`config.mk`:
```
export PLATFORM = ihp-sg13g2
export DESIGN_NAME = nibble_serial_add_arbiter
export DESIGN_NICKNAME = d
export VERILOG_FILES = /design/src/rtl/nibble_serial_add_arbiter.sv
export SDC_FILE = /design/constraint.sdc
export NUM_CORES = 1
export LEC_CHECK = 0
export ABC_AREA = 0
export ABC_CLOCK_PERIOD_IN_PS = 1890
export BUFFER_PORTS_ARGS = -buffer_cell sg13g2_buf_2
export CORE_MARGIN = 20
export CORE_UTILIZATION = 50
export DETAILED_ROUTE_END_ITERATION = 8
export PLACE_DENSITY_LB_ADDON = 0.1
export SLEW_MARGIN = 20
export SYNTH_ARGS = -nofsm -noshare
export SYNTH_HDL_FRONTEND = slang
export SYNTH_SLANG_ARGS = --single-unit
export TNS_END_PERCENT = 1
```
`constraint.sdc`:
```
create_clock -name clk -period 1.89 [get_ports clk]
set_clock_uncertainty 0.15 [all_clocks]
set_input_delay 0.189 -clock clk [delete_from_list [all_inputs] [get_ports clk]]
set_output_delay 0.189 -clock clk [all_outputs]
set_load 0.02 [all_outputs]
```
`src/rtl/nibble_serial_add_arbiter.sv`:
```
// nibble_serial_add_arbiter
//   Two requesters share a single 4-bit ripple adder. Operands are added
//   nibble-serially, least significant nibble first, through an internal
//   carry register; the result is returned on a valid/ready channel tagged
//   with the owning requester. Requesters are granted round-robin.
//
//   Optional feature: define SUBTRACT_EN to add per-requester sub inputs
//   (req0_sub, req1_sub). When sub=1 the b nibbles are inverted into the
//   adder and the initial carry is forced to 1, giving a-b; res_carry is
//   then the "no borrow" flag (a >= b unsigned).

// 4-bit ripple-carry full adder; the only arithmetic element in the block.
module four_bit_full_adder (
  input  logic [3:0] a,
  input  logic [3:0] b,
  input  logic       cin,
  output logic [3:0] sum,
  output logic       cout
);

  logic [4:0] c;

  // Ripple the carry through four full-adder cells.
  // NOTE: every variable written in an always_comb is given a value on every
  // path (here by construction, elsewhere by a default first) so no latch is
  // inferred.
  always_comb begin
    c[0] = cin;
    sum  = '0;
    for (int i = 0; i < 4; i++) begin
      sum[i]   = a[i] ^ b[i] ^ c[i];
      c[i + 1] = (a[i] & b[i]) | (c[i] & (a[i] ^ b[i]));
    end
  end

  assign cout = c[4];

endmodule

module nibble_serial_add_arbiter #(
  parameter  int NIBBLES = 4,
  localparam int WIDTH   = 4 * NIBBLES
) (
  input  logic             clk,
  input  logic             rst,

  input  logic             req0_valid,
  output logic             req0_ready,
  input  logic [WIDTH-1:0] req0_a,
  input  logic [WIDTH-1:0] req0_b,
  input  logic             req0_cin,
`ifdef SUBTRACT_EN
  input  logic             req0_sub,
`endif

  input  logic             req1_valid,
  output logic             req1_ready,
  input  logic [WIDTH-1:0] req1_a,
  input  logic [WIDTH-1:0] req1_b,
  input  logic             req1_cin,
`ifdef SUBTRACT_EN
  input  logic             req1_sub,
`endif

  output logic             res_valid,
  input  logic             res_ready,
  output logic [WIDTH-1:0] res_sum,
  output logic             res_carry,
  output logic             res_id,
  output logic             busy
);

  // Index only ever counts 0..NIBBLES-1; it never needs to wrap.
  localparam int IW = (NIBBLES > 1) ? $clog2(NIBBLES) : 1;
  localparam logic [IW-1:0] LAST_IDX = IW'(NIBBLES - 1);

  typedef enum logic [1:0] {
    S_IDLE = 2'd0,
    S_RUN  = 2'd1,
    S_DONE = 2'd2
  } state_t;

  state_t          state;
  logic [WIDTH-1:0] a_q;
  logic [WIDTH-1:0] b_q;
  logic [IW-1:0]    idx;
  logic             carry_q;
  logic             last_grant;
`ifdef SUBTRACT_EN
  logic             sub_q;
`endif

  logic             grant0;
  logic             grant1;
  logic             take0;
  logic             take1;
  logic [3:0]       a_nib;
  logic [3:0]       b_nib;
  logic [3:0]       nib_sum;
  logic             nib_cout;
  logic [IW+1:0]    nib_base;

  // Round-robin grant: a lone requester always wins; on a tie the requester
  // that was not served last wins.
  always_comb begin
    grant0 = req0_valid & (~req1_valid | last_grant);
    grant1 = req1_valid & (~req0_valid | ~last_grant);
  end

  // Ready is only offered while idle, so at most one can be high.
  assign req0_ready = (state == S_IDLE) & grant0;
  assign req1_ready = (state == S_IDLE) & grant1;
  assign take0      = req0_valid & req0_ready;
  assign take1      = req1_valid & req1_ready;

  // Select the current nibble of each captured operand for the shared adder.
  always_comb begin
    nib_base = {idx, 2'b00};
    a_nib    = a_q[nib_base +: 4];
    b_nib    = b_q[nib_base +: 4];
`ifdef SUBTRACT_EN
    // Two's-complement subtraction: invert b here, initial carry is 1.
    if (sub_q) b_nib = ~b_nib;
`endif
  end

  four_bit_full_adder u_adder (
    .a    (a_nib),
    .b    (b_nib),
    .cin  (carry_q),
    .sum  (nib_sum),
    .cout (nib_cout)
  );

  // Control FSM and datapath registers: accept, run one nibble per cycle,
  // then hold the result until the consumer takes it.
  // NOTE: all state here uses non-blocking assignments so every register
  // samples the pre-edge values, regardless of statement order.
  always_ff @(posedge clk) begin
    if (rst) begin
      // NOTE: operand registers are cleared too; they are few flops and a
      // known value keeps reset-time behaviour fully deterministic.
      state      <= S_IDLE;
      res_valid  <= 1'b0;
      res_sum    <= '0;
      res_carry  <= 1'b0;
      res_id     <= 1'b0;
      busy       <= 1'b0;
      idx        <= '0;
      carry_q    <= 1'b0;
      last_grant <= 1'b1;
      a_q        <= '0;
      b_q        <= '0;
`ifdef SUBTRACT_EN
      sub_q      <= 1'b0;
`endif
    end else begin
      case (state)
        S_IDLE: begin
          if (take0 | take1) begin
            a_q        <= take1 ? req1_a : req0_a;
            b_q        <= take1 ? req1_b : req0_b;
`ifdef SUBTRACT_EN
            sub_q      <= take1 ? req1_sub : req0_sub;
            if (take1 ? req1_sub : req0_sub)
              carry_q  <= 1'b1;
            else
              carry_q  <= take1 ? req1_cin : req0_cin;
`else
            carry_q    <= take1 ? req1_cin : req0_cin;
`endif
            res_id     <= take1;
            last_grant <= take1;
            idx        <= '0;
            busy       <= 1'b1;
            state      <= S_RUN;
          end
        end

        S_RUN: begin
          res_sum[nib_base +: 4] <= nib_sum;
          carry_q                <= nib_cout;
          if (idx == LAST_IDX) begin
            res_carry <= nib_cout;
            res_valid <= 1'b1;
            state     <= S_DONE;
          end else begin
            idx <= idx + 1'b1;
          end
        end

        S_DONE: begin
          if (res_ready) begin
            res_valid <= 1'b0;
            busy      <= 1'b0;
            state     <= S_IDLE;
          end
        end

        default: begin
          state <= S_IDLE;
        end
      endcase
    end
  end

endmodule

```
==> flow_summary.yaml <==
status:
  status: "finished, violations left"
  failed_checks: "fanout limit"
worst_setup_path:
  timing.setup.critical_path_class: "reg -> reg"
  setup.worst_path.end_class: "register"
  crit_required_ns: 1.95
  worst-path-max-fanout: 8
  crit_path_start_kind: "register"
  timing.critical_path.arrival_ns: 1.81
  reg2regPathDepth: 8
grt:
  first_global_vias: 3063
  grt_remaining_overflow: 0
  antenna_found_initial: 0
  wire_length_of_the_first_global_routing_pass_um: 20500
  maximum_number_of_pins_on_one_net_before_global_route_repair: 17
  grt_util_all_layers: 0.0853
power_and_ir_drop:
  cellLeakagePower_nw: 222
  vdd_drop_max_mv: 4.05
  cellPowerDensity_nw_per_um2: 389
sta:
  timing.max_slew.rel_slack: 0.876
  final-max-slew-violation-count: 0
  fin_crit_sh: 0.926
  rsz0062_at_grt: "false"
  fin_tns_setup_ns: 0
  drv_fanout: 1
  timing.final.crit_period_ns: 1.75
  layout_setup_ws_ns: 0.139
  worst_slew_pin_slew_ns: 0.310
  timing.final.hold_violations: 0
  setup_viol: 0
  max_freq_mhz: 571
floorplanning:
  die-width_um: 148
  die_y_um: 148
  num_rows: 27
  well_tap_count: 0
  design.die.area_um2: 21800
  start_util: 0.529
  placeableCoreArea_um2: 11000
  pin_count: 93
hold_path:
  hold_path_stages: 4
  hold_path_class: "in -> reg"
clock_tree:
  cts_tree: "done"
  tritoncts.num_buffers: 17
  clkSinkCount: 58
  ctsLongestPathBuffers: 2
  clock_latency_ns: 0.33
  clk_pin_slew_worst_paths_ns: 0.03
  cts_max_level: 4
  clk_root_buffer_cell: "sg13g2_buf_4"
synth:
  synth_area_um2: 5800
  seq_area_frac_synth: 0.490
  synthDistinctLibCells: 24
  synth_instances: 340
  syn_area_cell_um2: 17.1
  yosysWarnings: 1
  synth_top_flop_cell: "sg13g2_dfrbpq_1"
  postSynthRegisterBits: 58
route:
  avgRoutedWirePerCell_um: 22.8
  drc: 0
  via_per_inst: 5.16
  routed_wirelength_um: 13300
  first_iter_violations: 137
  detailroute.via_count: 3003
  ant_nets: 0
  detailed_router_iteration_count_before_antenna_repair: 4
placement:
  final_weighted_congestion_of_routability_driven_global_placement: 0.527
  pre_cts_ws_ns: 0.196
  place.port_buffers: 92
  number_of_instances_in_the_placed_design: 496
  dpl.hpwl_um: 9690
cells_and_area:
  antenna_cells: 0
  area_growth_syn_to_layout_pct: 46.7
  layout_common_cells: "sg13g2_buf_2, sg13g2_nor2_1, sg13g2_dlygate4sd3_1"
  finalNonFillerCells: 582
  final_net_count: 649
  mostFrequentLayoutCell: "sg13g2_buf_2"
  fraction_of_layout_instances_using_a_drive_strength_above_1: 0.201
run:
  maxCapViolations: 0
==> sequential cells by signal (all words and copies together) (netlist names) <==
name        cells
res_id          1
idx             2
carry_q         1
a_q            16
b_q            16
last_grant      1
busy            1
state           2
res_sum        16
res_valid       1
res_carry       1
==> final timing paths <==
| check | start | slack (ns) | endpoint |
|---|---|---|---|
| worst max-delay path | state[0] | 0.14 | b_q[2] |
| worst min-delay path | req0_a[2] | 0.01 | a_q[2] |
| worst max register to register | state[0] | 0.14 | b_q[2] |
| worst min register to register | res_sum[0] | 0.15 | res_sum[0] |
==> cell families (layout without fill, tap and decap cells) <==
kind of cell | count (synthesis) | in the layout | synth area share
multiplexers | 41 | 41 | 0.156
AO/OA/AOI/OAI | 34 | 34 | 0.0562
XOR/XNOR | 8 | 8 | 0.0200
flip-flops | 58 | 58 | 0.490
other | 1 | 58 | 0.00125
AND/OR/NAND/NOR | 170 | 170 | 0.237
buffers and inverters | 28 | 213 | 0.0406
==> worst max-delay path, stage by stage (launching register included) <==
cell                  delay (ns)
sg13g2_dfrbpq_1             0.23
sg13g2_nor2_1               0.11
sg13g2_nand3_1              0.10
sg13g2_buf_4                0.12
sg13g2_buf_1                0.19
sg13g2_mux2_1               0.18
sg13g2_nor2_1               0.03
sg13g2_nor3_1               0.11
sg13g2_dlygate4sd3_1        0.41
==> repair_timing <==
action / in CTS / in global routing
hold buffers: 61 / 0
gates resized for setup: 0 / 6
setup endpoints to repair: 0 / 26
setup buffers: 0 / 2
endpoints found under the hold margin: 35 / 0
==> synthesized netlist by cell type (5+ instances only) <==
library cell,number,area share
sg13g2_dfrbpq_1,58,0.49
sg13g2_o21ai_1,10,0.016
sg13g2_mux2_1,33,0.10
sg13g2_mux4_1,8,0.053
sg13g2_inv_1,5,0.0047
sg13g2_nor2_1,75,0.094
sg13g2_nor3_1,35,0.055
sg13g2_nand2_1,30,0.038
sg13g2_a21oi_1,18,0.028
sg13g2_or2_1,5,0.0078
sg13g2_nand2b_1,10,0.016
sg13g2_nand3b_1,5,0.011
sg13g2_xnor2_1,8,0.020
sg13g2_buf_1,20,0.025
==> metal layers <==
layer   wire length (µm)  up-vias  GRT usage
Metal3              5470       44      0.125
Metal5                 0        -          0
Metal1                 -     1635          -
Metal4               318        0    0.00171
Metal2              7480     1324      0.227
==> layout make-up <==
cell class                      instances  area (µm²)
Clock inverter                          6        32.7
Multi-Input combinational cell        253        2720
Fill cell                             460        2460
Sequential cell                        58        2840
Inverter                                5        29.0
Timing Repair Buffer                  185        2080
Tie cell                               58         421
Clock buffer                           17         392
==> through the flow <==
stage | instance area [µm²] | power [mW] | util | hold WS, ns
CTS | 8480 | 3.32 | 0.773 | 0.00894
global placement | 7060 | 2.20 | 0.644 | 0.136
global route | 8510 | 3.43 | 0.776 | 0.00730
detailed placement | 7060 | 2.20 | 0.644 | 0.140
floorplan | 6220 | 2.08 | - | 0.156
finish | 8510 | 3.31 | 0.776 | 0.0145
==> where the power goes <==
part | switching, mW | internal [mW]
logic | 0.208 | 0.289
registers | 0.0407 | 1.77
clock network | 0.363 | 0.646
Power figures use the tool's default switching activity.
